===== config.mk =====
export PLATFORM = asap7
export DESIGN_NAME = sram_burst_master
export DESIGN_NICKNAME = d
export VERILOG_FILES = /design/src/rtl/sram_pkg.sv /design/src/rtl/sync_fifo.sv /design/src/rtl/sram_burst_master.sv
export SDC_FILE = /design/constraint.sdc
export NUM_CORES = 1
export LEC_CHECK = 0
export CAP_MARGIN = 0
export CORE_ASPECT_RATIO = 1.5
export CORE_UTILIZATION = 50
export CORNER = TC
export CTS_CLUSTER_DIAMETER = 20
export DETAILED_ROUTE_END_ITERATION = 7
export DONT_BUFFER_PORTS = 1
export PLACE_DENSITY = 0.8
export SLEW_MARGIN = 10
export SYNTH_ARGS = -nofsm -noshare
export SYNTH_HDL_FRONTEND = slang
export SYNTH_HIERARCHICAL = 1
export SYNTH_MINIMUM_KEEP_SIZE = 0
export SYNTH_SLANG_ARGS = --single-unit

===== constraint.sdc =====
# times in ps, capacitances in fF
create_clock -name i_clk -period 730 [get_ports i_clk]
set_input_delay 146 -clock i_clk [delete_from_list [all_inputs] [get_ports i_clk]]
set_output_delay 146 -clock i_clk [all_outputs]
set_load 3 [all_outputs]

===== src/rtl/sram_pkg.sv =====
// Shared definitions for the SRAM word-interface clients: default widths,
// burst-master state encoding and controller timing constants.
package sram_pkg;
  localparam int SRAM_ADDR_W        = 20;
  localparam int SRAM_DATA_W        = 16;
  localparam int SRAM_LEN_W         = 9;
  localparam int LETTER_NUM         = 416;
  localparam int MEM_ACCESS_LATENCY = 8;

  typedef enum logic [1:0] {
    S_IDLE,
    S_ISSUE,
    S_WAIT,
    S_DONE
  } state_e;
endpackage


===== src/rtl/sync_fifo.sv =====
// Single-clock FIFO with occupancy count; the head word is always visible on o_rdata.
module sync_fifo #(
  parameter int WIDTH = 16,
  parameter int DEPTH = 4,
  localparam int AW = $clog2(DEPTH),
  localparam int CW = AW + 1
) (
  input  logic             i_clk,
  input  logic             i_rst,
  input  logic             i_push,
  input  logic [WIDTH-1:0] i_wdata,
  input  logic             i_pop,
  output logic [WIDTH-1:0] o_rdata,
  output logic [CW-1:0]    o_count
);
  logic [WIDTH-1:0] mem_q [DEPTH];
  logic [AW-1:0]    wr_ptr_q, wr_ptr_d;
  logic [AW-1:0]    rd_ptr_q, rd_ptr_d;
  logic [CW-1:0]    count_q, count_d;
  logic             push_ok, pop_ok;

  always_comb begin
    push_ok  = i_push && (count_q != CW'(DEPTH));
    pop_ok   = i_pop && (count_q != '0);
    wr_ptr_d = push_ok ? wr_ptr_q + 1'b1 : wr_ptr_q;
    rd_ptr_d = pop_ok ? rd_ptr_q + 1'b1 : rd_ptr_q;
    count_d  = count_q;
    if (push_ok && !pop_ok) begin
      count_d = count_q + 1'b1;
    end else if (pop_ok && !push_ok) begin
      count_d = count_q - 1'b1;
    end
  end

  always_ff @(posedge i_clk) begin
    if (i_rst) begin
      wr_ptr_q <= '0;
      rd_ptr_q <= '0;
      count_q  <= '0;
    end else begin
      wr_ptr_q <= wr_ptr_d;
      rd_ptr_q <= rd_ptr_d;
      count_q  <= count_d;
    end
  end

  always_ff @(posedge i_clk) begin
    if (push_ok) begin
      mem_q[wr_ptr_q] <= i_wdata;
    end
  end

  assign o_rdata = mem_q[rd_ptr_q];
  assign o_count = count_q;
endmodule


===== src/rtl/sram_burst_master.sv =====
// Burst initiator for the SRAM controller word interface: splits a burst command
// into single-word requests, streams write data in and buffers read returns.
module sram_burst_master
  import sram_pkg::*;
#(
  parameter int ADDR_W      = SRAM_ADDR_W,
  parameter int DATA_W      = SRAM_DATA_W,
  parameter int LEN_W       = SRAM_LEN_W,
  parameter int RFIFO_DEPTH = 4,
  parameter int TIMEOUT     = 32
) (
  input  logic              i_clk,
  input  logic              i_rst,
  input  logic              i_cmd_valid,
  output logic              o_cmd_ready,
  input  logic              i_cmd_wr,
  input  logic [ADDR_W-1:0] i_cmd_addr,
  input  logic [LEN_W-1:0]  i_cmd_len,
  input  logic              i_wdata_valid,
  output logic              o_wdata_ready,
  input  logic [DATA_W-1:0] i_wdata,
  output logic              o_rdata_valid,
  input  logic              i_rdata_ready,
  output logic [DATA_W-1:0] o_rdata,
  output logic              o_done,
  output logic              o_err,
  output logic              o_core_mem_request,
  output logic              o_core_mem_wr,
  output logic [ADDR_W-1:0] o_core_mem_addr,
  output logic [DATA_W-1:0] o_core_mem_w_value,
  input  logic [DATA_W-1:0] i_core_mem_r_value,
  input  logic              i_core_wait,
  input  logic              i_mem_valid
);
  localparam int CNT_W = $clog2(RFIFO_DEPTH) + 1;
  localparam int TMO_W = $clog2(TIMEOUT + 1);

  state_e            state_q, state_d;
  logic              wr_q, wr_d;
  logic [ADDR_W-1:0] addr_q, addr_d;
  logic [LEN_W-1:0]  rem_q, rem_d;
  logic [DATA_W-1:0] wval_q, wval_d;
  logic [TMO_W-1:0]  tmo_q, tmo_d;
  logic              req_q, req_d;
  logic              err_q, err_d;
  logic              rdy_q, rdy_d;
  logic [CNT_W-1:0]  fifo_count;
  logic              fifo_push, fifo_pop;
  logic              core_wait_unused;

  assign core_wait_unused = i_core_wait;

  always_comb begin
    state_d       = state_q;
    wr_d          = wr_q;
    addr_d        = addr_q;
    rem_d         = rem_q;
    wval_d        = wval_q;
    err_d         = err_q;
    tmo_d         = '0;
    fifo_push     = 1'b0;
    o_wdata_ready = 1'b0;
    case (state_q)
      S_IDLE: begin
        if (i_cmd_valid && rdy_q) begin
          wr_d    = i_cmd_wr;
          addr_d  = i_cmd_addr;
          rem_d   = i_cmd_len;
          err_d   = 1'b0;
          state_d = S_ISSUE;
        end
      end
      S_ISSUE: begin
        // Zero-length bursts pass through here so o_done lands two cycles after accept.
        if (rem_q == '0) begin
          state_d = S_DONE;
        end else if (wr_q) begin
          o_wdata_ready = 1'b1;
          if (i_wdata_valid) begin
            wval_d  = i_wdata;
            state_d = S_WAIT;
          end
        end else if (fifo_count < CNT_W'(RFIFO_DEPTH)) begin
          state_d = S_WAIT;
        end
      end
      S_WAIT: begin
        tmo_d = tmo_q + 1'b1;
        if (!req_q) begin
          if (i_mem_valid) begin
            fifo_push = !wr_q;
            addr_d    = addr_q + 1'b1;
            rem_d     = rem_q - 1'b1;
            state_d   = (rem_q == LEN_W'(1)) ? S_DONE : S_ISSUE;
          end else if (tmo_q == TMO_W'(TIMEOUT - 1)) begin
            err_d   = 1'b1;
            state_d = S_DONE;
          end
        end
      end
      S_DONE: state_d = S_IDLE;
      default: state_d = S_IDLE;
    endcase
    req_d = (state_d == S_WAIT) && (state_q != S_WAIT);
    rdy_d = (state_d == S_IDLE);
  end

  always_ff @(posedge i_clk) begin
    if (i_rst) begin
      state_q <= S_IDLE;
      wr_q    <= 1'b0;
      addr_q  <= '0;
      rem_q   <= '0;
      wval_q  <= '0;
      tmo_q   <= '0;
      req_q   <= 1'b0;
      err_q   <= 1'b0;
      rdy_q   <= 1'b0;
    end else begin
      state_q <= state_d;
      wr_q    <= wr_d;
      addr_q  <= addr_d;
      rem_q   <= rem_d;
      wval_q  <= wval_d;
      tmo_q   <= tmo_d;
      req_q   <= req_d;
      err_q   <= err_d;
      rdy_q   <= rdy_d;
    end
  end

  assign fifo_pop = o_rdata_valid && i_rdata_ready;

  sync_fifo #(
    .WIDTH(DATA_W),
    .DEPTH(RFIFO_DEPTH)
  ) u_rfifo (
    .i_clk  (i_clk),
    .i_rst  (i_rst),
    .i_push (fifo_push),
    .i_wdata(i_core_mem_r_value),
    .i_pop  (fifo_pop),
    .o_rdata(o_rdata),
    .o_count(fifo_count)
  );

  assign o_rdata_valid      = (fifo_count != '0);
  assign o_cmd_ready        = rdy_q;
  assign o_done             = (state_q == S_DONE);
  assign o_err              = err_q;
  assign o_core_mem_request = req_q;
  assign o_core_mem_wr      = wr_q;
  assign o_core_mem_addr    = addr_q;
  assign o_core_mem_w_value = wval_q;
endmodule


# After elaboration in Yosys (flattened, before gate mapping)
# Memory sizes are Yosys's and may differ from the RTL's. A register that Yosys moved wholly into a read port is not among the register bits.
# Index checks and enable logic that the tools add are counted.
# word_totals
output_inout_bits	59
mem_bits_rw	64
inputBits	69
register_bits	64
mem_bits_ro	0
word_cells	92
n_memories	1
latch_bits	0
# classes
n_addsub	7
eq_ne	13
multipliers	0
n_div	0
bitwise_logic	2
n_reduce_logical	21
order_cmp	1
n_mux	35
shifts	0
# memory_table
memory	depth	width	read_ports	rd_ports_with_merged_regs	write_ports	line_no	rtl
u_rfifo.mem_q	4	16	1	1	1	sync_fifo.sv:16	logic [WIDTH-1:0] mem_q [DEPTH];
# ops
operator	n
20-bit two-way mux	3
20-bit one-hot mux with 2 select lines	1
9-bit two-way mux	3
2-bit two-way mux	11
20-bit by 1-bit adder with 20-bit output, second input constant	1
9-bit one-hot mux with 2 select lines	1
1-bit two-way mux	12
2-bit inequality test, second input constant	6
9-bit by 1-bit == test with 1-bit output, second input constant	1
9-bit zero test	1
9-bit by 1-bit subtractor with 9-bit output, second input constant	1
2-bit one-hot mux with 4 select lines	1
4-bit AND reduction	2
1-bit logical AND	7
6-bit by 1-bit adder with 6-bit output, second input constant	1
2-bit == test, second input constant	3
6-bit by 5-bit == test with 1-bit output, second input constant	1
3-bit two-way mux	2
5-bit AND reduction	1
2-bit by 1-bit adder with 2-bit output, second input constant	2
2-bit zero test	2
2-bit nonzero test	2
3-bit by 1-bit adder with 3-bit output, second input constant	1
1-bit zero test	3
other kinds (9)	10

# Logic depth before layout (Yosys ltp)
# Gate-level depths: netlist of the first run.
# depth
ltp_word	9
mapped_depth	13
ltp_nobuf	11

# Hierarchy
# Netlist of the first run, hierarchy kept.
# modules_own_cells
mod	cells_per_inst	n_inst	seq_area_each_um2	area_per_inst_um2
sync_fifo	414	1	21.287	51.394
sram_burst_master	394	1	16.621	47.006

# Worst setup path before layout of the first run
# OpenSTA, ideal clock, no wires.
# synth_timing
path_kind	in2reg
from	input port i_mem_valid
to	register u_rfifo.count_q[2], in the netlist u_rfifo/o_count[2]
path_slack_ps	303.0
cell_stages	10
required_ps	709.0
setup_time_ps	21.0
t_arrival_ps	406.0
cell_sequence	AND4x1 -> AND2x2 -> BUFx3 -> INVx1 -> AO21x1 -> AOI21x1 -> FAx1 -> OR4x1 -> OA21x2 -> AOI21x1
# synth_between
elab_chain_len	7
word_cells_on_any_way	9
# synth_rtl
item	line_no	rtl
start, declared	sram_burst_master.sv:33	input logic i_mem_valid
1-bit two-way mux *	sram_burst_master.sv:90	if (i_mem_valid) begin
1-bit two-way mux *	sram_burst_master.sv:89	if (!req_q) begin
1-bit two-way mux *	sram_burst_master.sv:63	case (state_q)
via fifo_push	sram_burst_master.sv:48	logic fifo_push, fifo_pop;
1-bit logical AND *	sync_fifo.sv:23	push_ok = i_push && (count_q != CW'(DEPTH));
1-bit zero test	sync_fifo.sv:30	end else if (pop_ok && !push_ok) begin
1-bit logical AND	sync_fifo.sv:30	
2-bit nonzero test (no source line)	--	
end signal, assigned	sync_fifo.sv:43	count_q <= count_d;
end, declared	sync_fifo.sv:19	logic [CW-1:0] count_q, count_d;
# Mark *: on every way through the listed nets, which the timed path passes. The rest lies on a longest branch.
# A chain may end at the register's enable or synchronous reset.

==> flow_summary_export.csv, run 1 <==
group,metric,value,unit
status,status,"complete, no violations",
grt,grt_pass1_vias,6104,
route,wl_m2,638,um
final_layout,nFillCells,1008,
yosys,yosys-top-cells-area,"DFFHQNx1, AO21x1, NAND2x1",
floorplanning,rows,63,
yosys,yosys.area.top_type,"DFFHQNx1",
sta,worst_clock_skew,5.99,ps
sta,tightest_slew,209,ps
yosys,yosysTopAreaCellShare,0.385,
setup_path,startpoint_type,"register",
setup_path,reg2regPathDepth,10,
yosys,synth-main-ff-cell,"DFFHQNx1",
setup_path,cp_top_family,"flip-flops",
cts,cts_resized,0,
sta,setup_tns,0,ps
sta,slew_headroom,0.348,
yosys,yosysUniqueCellTypes,38,
route,m3_length,935,um
pwr,vdd_drop_max,2.06,mV
final_layout,regArea,37.9,sq um
route,drc,0,
route,firstDrtPassIters,4,
sta,rsz0062_at_grt,"no",
pwr,leakage,0.0930,uW
final_layout,stdcell_area,102,sq um
job,drv_cap,0,
setup_path,critical-path-slowest-cell,"DFFHQNx2",
final_layout,multi_input_area,49.8,sq um
yosys,syn_avg_cell_area,0.122,sq um
setup_path,crit_type,"reg -> out",
setup_path,cp.depth,4,
hold_path,worst_hold_path_type,"in -> reg",
floorplanning,die_w,13.5,um
sta,post-route-period-util,0.713,
placed_design,dpl-instance-area,96.5,sq um
route,wl_per_cell,2.04,um
final_layout,nNetsFinal,839,
yosys,ys_seq_elements,130,
yosys,ys_seq_area_frac,0.385,
cts,cts_root_buffer,"BUFx4",
final_layout,antenna_cells,0,
final_layout,drive_gt1_frac,0.230,
sta,drv_slew,0,
cts,htree_levels,4,
sta,period_needed,520,ps
setup_path,cp_num_buf_inv,1,
floorplanning,dieArea,258,sq um
route,dr_wl_m4,195,um
sta,hold_viol,0,
floorplanning,start_util,0.508,
cts,cts_tree,"done",
cts,holdBufCountCts,0,
cts,cts_inserted_buffers,17,
floorplanning,pin_count,128,
setup_path,crit_chain,"BUFx3, NAND2x1, OA211x2, AO21x1",
yosys,syn_area,98.4,sq um
route,vias,6583,
final_layout,area_delta_synth_final,3.53,%
route,viasPerCell,7.25,
floorplanning,core-area,194,sq um
setup_path,cp.arrival,374,ps
setup_path,worst_ep_required_time,584,ps
grt,gr-total-overflow,0,
pwr,power,708,uW
cts,clockBufferDepth,2,
yosys,syn_nets,878,
route,drtIter0Drc,133,
cts,path_clk_slew,15,ps
setup_path,crit_fanout,33,
floorplanning,dieHeight,19.2,um
grt,grtUsageTotal,0.0884,
hold_path,min_delay_path_depth,1,
yosys,async_flop_share,0,
grt,grt_max_degree,49,
cts,postCtsSetupBuffers,0,
setup_path,cp-end-kind,"output pin",
placed_design,io_buffers,0,
setup_path,slowest_delay,118,ps
route,wl,1850,um
cts,clk_latency,84,ps
cts,cts.sinks,130,
yosys,synth_commonest_cells,"DFFHQNx1, INVx1, AO21x1",
sta,setup_violations,0,
route,ant_nets,0,
yosys,ys_warn_count,33,
yosys,synth_most_common_cell,"DFFHQNx1",
grt,grt_pass1_wl,2930,um
placed_design,dp_hpwl,1270,um
sta,max_freq,1.92,GHz
yosys,netlist_instances,808,
placed_design,place_congestion,0.552,
pwr,p_per_area,6950,nW/um^2
==> metrics by stage <==
step                instances  setup WS, ps  hold slack [ps]  utilization
floorplan                 808           303             59.2            -
global placement          876           299             61.7        0.498
detailed placement        876           295             62.0        0.498
CTS                       908           208             54.2        0.526
global route              908           194             50.6        0.526
finish                    908           210             55.1        0.526
==> placed cells by master, fill, tap and decap left out, types with 5 or more instances in the layout <==
master      n
AO21x1     96
AO21x2     22
AO32x1      5
AOI211x1    6
OA21x2     39
OR4x1      13
OA211x2    43
NAND2x1    73
OAI21x1    11
OR2x2       7
BUFx10     18
NOR2x1     41
AND3x1     52
DFFHQNx1  129
AOI21x1    15
INVx1     114
AND4x1     10
AND2x2     20
OR3x1      21
==> power breakdown <==
part / switching [uW] / internal [uW]
logic: 98.1 / 90.6
clock network: 85.5 / 138
registers: 29.8 / 266
==> final cells by class <==
type | count | area share
sequential | 130 | 0.372
multi-input combinational | 504 | 0.489
clock inverter | 5 | 0.00415
tap | 126 | 0.0361
clock buffer | 27 | 0.0481
timing repair buffer | 2 | 0.00172
inverter | 114 | 0.0489
==> layer usage <==
layer | up-vias | global-route usage | part of all wire
M5 | 0 | 0.0332 | 0.046
M3 | 371 | 0.184 | 0.50
M1 | 2641 | - | -
M6 | 0 | 0 | 0
M2 | 3478 | 0.169 | 0.34
M4 | 93 | 0.0472 | 0.11
M7 | - | 0 | 0
==> worst paths after layout <==
path                        from  slack (ps)                  end
min                        i_rst          55  u_rfifo/wr_ptr_q[1]
min reg2reg  o_core_mem_addr[13]          62  o_core_mem_addr[13]
max                     register         210          o_rdata[11]
max reg2reg           state_q[1]         315   u_rfifo/o_count[2]
==> cells by family (layout without fill, tap and decap cells) <==
kind of cell	Yosys count	in the layout	synth area share
compound gates	245	245	0.260
buf+inv	174	148	0.109
xor+xnor	4	4	0.00652
simple gates	254	254	0.237
flops	130	130	0.385
fa+ha+maj	1	1	0.00207
==> sequential cells by signal, indices dropped and copies added, names as in the netlist, named ones only <==
name / count
u_rfifo/wr_ptr_q: 2
o_core_mem_request: 1
o_core_mem_addr: 20
u_rfifo/mem_q: 64
o_cmd_ready: 1
u_rfifo/rd_ptr_q: 2
o_err: 1
tmo_q: 6
u_rfifo/o_count: 3
o_core_mem_w_value: 16
state_q: 2
rem_q: 9
o_core_mem_wr: 1
==> worst reg2reg max path, stage delays in order, from the launching register on <==
cell      delay, ps
DFFHQNx1         74
INVx1            46
AND4x1           54
AND2x2           43
INVx1            20
AO21x1           30
AOI21x1          19
FAx1             31
OR4x1            46
OA21x2           27
AOI21x1          11
Note: power is estimated with default switching activity, not from simulation.
==> inputs of run 2 (changes only) <==
--- a/config.mk
+++ b/config.mk
@@ -5,6 +5,7 @@
 export SDC_FILE = /design/constraint.sdc
 export NUM_CORES = 1
 export LEC_CHECK = 0
+export ABC_AREA = 1
 export CAP_MARGIN = 0
 export CORE_ASPECT_RATIO = 1.5
 export CORE_UTILIZATION = 50
@@ -12,7 +13,7 @@
 export CTS_CLUSTER_DIAMETER = 20
 export DETAILED_ROUTE_END_ITERATION = 7
 export DONT_BUFFER_PORTS = 1
-export PLACE_DENSITY = 0.8
+export PLACE_DENSITY = 0.82
 export SLEW_MARGIN = 10
 export SYNTH_ARGS = -nofsm -noshare
 export SYNTH_HDL_FRONTEND = slang
==> constraint.sdc (replaced) <==
# times in ps, capacitances in fF
create_clock -name i_clk -period 460 [get_ports i_clk]
set_input_delay 92 -clock i_clk [delete_from_list [all_inputs] [get_ports i_clk]]
set_output_delay 92 -clock i_clk [all_outputs]
set_load 3 [all_outputs]
==> run 2 against run 1 <==
  * Routed wire length shrank 7.7%
  * Sequential power rose by 68%
  * Combinational power up 99%
  * Design area up 0.44%
  * Final cell count shrank 2.9%
  * Clock skew decreased by 0.22 ps
  * Register-to-register slack got worse by 240 ps
  * Largest cell class unchanged
  * Highest routed layer unchanged
==> flow_summary_export.csv, run 2 <==
group,metric,value,unit
grt,grt_pass1_wl,2760,um
final_layout,drive_gt1_frac,0.222,
setup_path,cp-end-kind,"output pin",
sta,max_freq,2.37,GHz
job,drv_cap,0,
sta,setup_tns,0,ps
final_layout,final_util,0.542,
cts,cts.sinks,130,
route,drtIter0Drc,85,
yosys,yosysTopAreaCellShare,0.395,
pwr,clkPwrFrac,0.308,
yosys,synth_comb_area_leader,"compound AO/OA/AOI/OAI gates",
yosys,ys_seq_area_frac,0.395,
sta,setup_violations,0,
setup_path,slowest_delay,84,ps
cts,clk_latency,84,ps
yosys,synthXorXnorAreaFrac,0.00668,
cts,cts_tree,"done",
pwr,switching_share,0.326,
sta,period_needed,421,ps
sta,rsz0062_at_grt,"no",
floorplanning,rows,62,
yosys,syn_area,96.0,sq um
yosys,synth_compound_area_frac,0.305,
final_layout,nFillCells,965,
hold_path,worst_hold_path_type,"in -> reg",
hold_path,min_delay_path_depth,1,
yosys,async_flop_share,0,
sta,slew_headroom,0.267,
placed_design,io_buffers,0,
pwr,power,1260,uW
route,firstDrtPassIters,4,
sta,hold_viol,0,
cts,clockBufferDepth,2,
sta,worst_clock_skew,5.77,ps
grt,gr-total-overflow,0,
grt,grtUsageTotal,0.0848,
pwr,intPower,851,uW
floorplanning,pin_count,128,
yosys,netlist_instances,758,
pwr,pwr-share-comb,0.298,
yosys,yosys-top-cells-area,"DFFHQNx1, AO21x1, NAND2x1",
final_layout,antenna_cells,0,
floorplanning,dieHeight,19.0,um
pwr,leakage,0.0918,uW
yosys,synth_most_common_cell,"DFFHQNx1",
cts,postCtsSetupBuffers,0,
route,wl,1710,um
yosys,ys_seq_elements,130,
yosys,yosysUniqueCellTypes,39,
setup_path,critical-path-slowest-cell,"INVx1",
cts,holdBufCountCts,1,
yosys,yosys.area_share.simple,0.207,
pwr,share_seq_of_total_power,0.395,
setup_path,startpoint_type,"register",
yosys,syn_avg_cell_area,0.127,sq um
cts,cts_resized,0,
floorplanning,start_util,0.508,
floorplanning,dieArea,253,sq um
final_layout,largest_reg_flops,64,
final_layout,layout_commonest_cell,"DFFHQNx1",
setup_path,crit_chain,"INVx1, AO21x1, AO21x1, NAND2x1",
setup_path,reg2regPathDepth,14,
sta,tightest_slew,235,ps
setup_path,cp.arrival,329,ps
status,status,"complete, no violations",
setup_path,crit_top_cell,"AO21x1",
final_layout,layout_common_cells,"DFFHQNx1, AO21x1, NAND2x1",
pwr,vdd_drop_max,6.20,mV
final_layout,max_flop_register,"u_rfifo/mem_q",
cts,cts_inserted_buffers,17,
yosys,synth-main-ff-cell,"DFFHQNx1",
yosys,ys_warn_count,33,
route,ant_nets,0,
placed_design,dp_hpwl,1210,um
cts,cts_root_buffer,"BUFx4",
route,wl_per_cell,1.94,um
grt,grt_max_degree,40,
yosys,syn_nets,828,
placed_design,place_congestion,0.558,
floorplanning,die_w,13.3,um
floorplanning,core-area,189,sq um
cts,path_clk_slew,16,ps
setup_path,crit_fanout,32,
grt,grt_pass1_vias,6006,
route,vias,6136,
yosys,synth_commonest_cells,"DFFHQNx1, AO21x1, NAND2x1",
final_layout,final_cells,882,
sta,post-route-period-util,0.916,
pwr,p_per_area,12300,nW/um^2
route,viasPerCell,6.96,
cts,htree_levels,4,
setup_path,worst_ep_required_time,368,ps
pwr,p_switching,411,uW
placed_design,placedCellCount,848,
yosys,yosys.area.top_type,"DFFHQNx1",
yosys,synth-adder-area-share,0.00213,
final_layout,area_delta_synth_final,6.58,%
route,drc,0,
sta,drv_slew,0,
final_layout,nNetsFinal,815,
setup_path,crit_type,"reg -> out",
## run 2: cell count changes in the layout (fill, tap and decap cells not counted), moves of 8 or more
cell / delta
AND4x1: -9
AND3x1: -40
INVx1: -28
NAND2x1: +27
OA211x2: -39
NOR2x1: +11
OR3x1: -17
AO21x2: -12
OAI21x1: +27
AND2x2: -8
AOI21x1: +29
OR4x1: -11
OA21x2: +37
## run 2: logic make-up after synthesis
logic type	Yosys count
AOI/OAI and AO/OA	284
xor gates and xnor gates	4
adders and majority gates	1
buffers and inverters	131
DFF	130
and+or+nand+nor	208
## run 2: final timing paths
| kind | startpoint | slack, ps | end |
|---|---|---|---|
| worst max register to register | state_q[0] | 71 | u_rfifo/o_count[2] |
| worst min-delay path | i_rst | 9 | state_q[0] |
| worst max-delay path | register | 39 | o_rdata[8] |
| worst min register to register | u_rfifo/mem_q[0][2] | 51 | u_rfifo/mem_q[0][2] |
## run 2: per-stage QoR
step / setup slack (ps) / hold slack (ps) / instance area, sq um
finish: 38.6 / 9.27 / 102
global route: 23.1 / 3.26 / 102
CTS: 38.9 / 2.04 / 102
detailed placement: 71.4 / 51.6 / 96.3
global placement: 71.4 / 51.3 / 96.3
floorplan: 98.2 / 50.2 / 96.0
## run 2: final cells by class
class | instances | area (sq um) | share of cell area
well taps | 124 | 3.62 | 0.0353
repair buffers | 10 | 0.846 | 0.00826
flip-flops and latches | 130 | 37.9 | 0.370
inverters | 89 | 4.01 | 0.0392
clock buffers | 29 | 5.58 | 0.0546
multi-input cells | 497 | 50.1 | 0.489
clock inverters | 3 | 0.277 | 0.00271
## run 2: power by group through the flow
| stage | combinational [uW] | sequential [uW] | clock, uW |
|---|---|---|---|
| after floorplan | 365 | 499 | 0 |
| after global placement | 374 | 508 | 0 |
| after detailed placement | 377 | 509 | 0 |
| after CTS | 378 | 499 | 391 |
| after global routing | 393 | 502 | 401 |
| final | 376 | 498 | 388 |
## run 2: worst max-delay path, delay by kind of cell (launching register included)
kind,cells,cell delay [ps]
flops,1,54
compound gates,2,74
buf+inv,1,84
simple gates,1,24
## run 2: routing by layer
| metal | GRT usage | wire length, um | share of wire | up-vias |
|---|---|---|---|---|
| M2 | 0.146 | 551 | 0.32 | 3235 |
| M6 | 0 | 0 | 0 | 0 |
| M7 | 0 | 0 | 0 | - |
| M4 | 0.0492 | 195 | 0.11 | 106 |
| M3 | 0.180 | 864 | 0.50 | 333 |
| M5 | 0.0396 | 100 | 0.058 | 0 |
| M1 | - | - | - | 2462 |
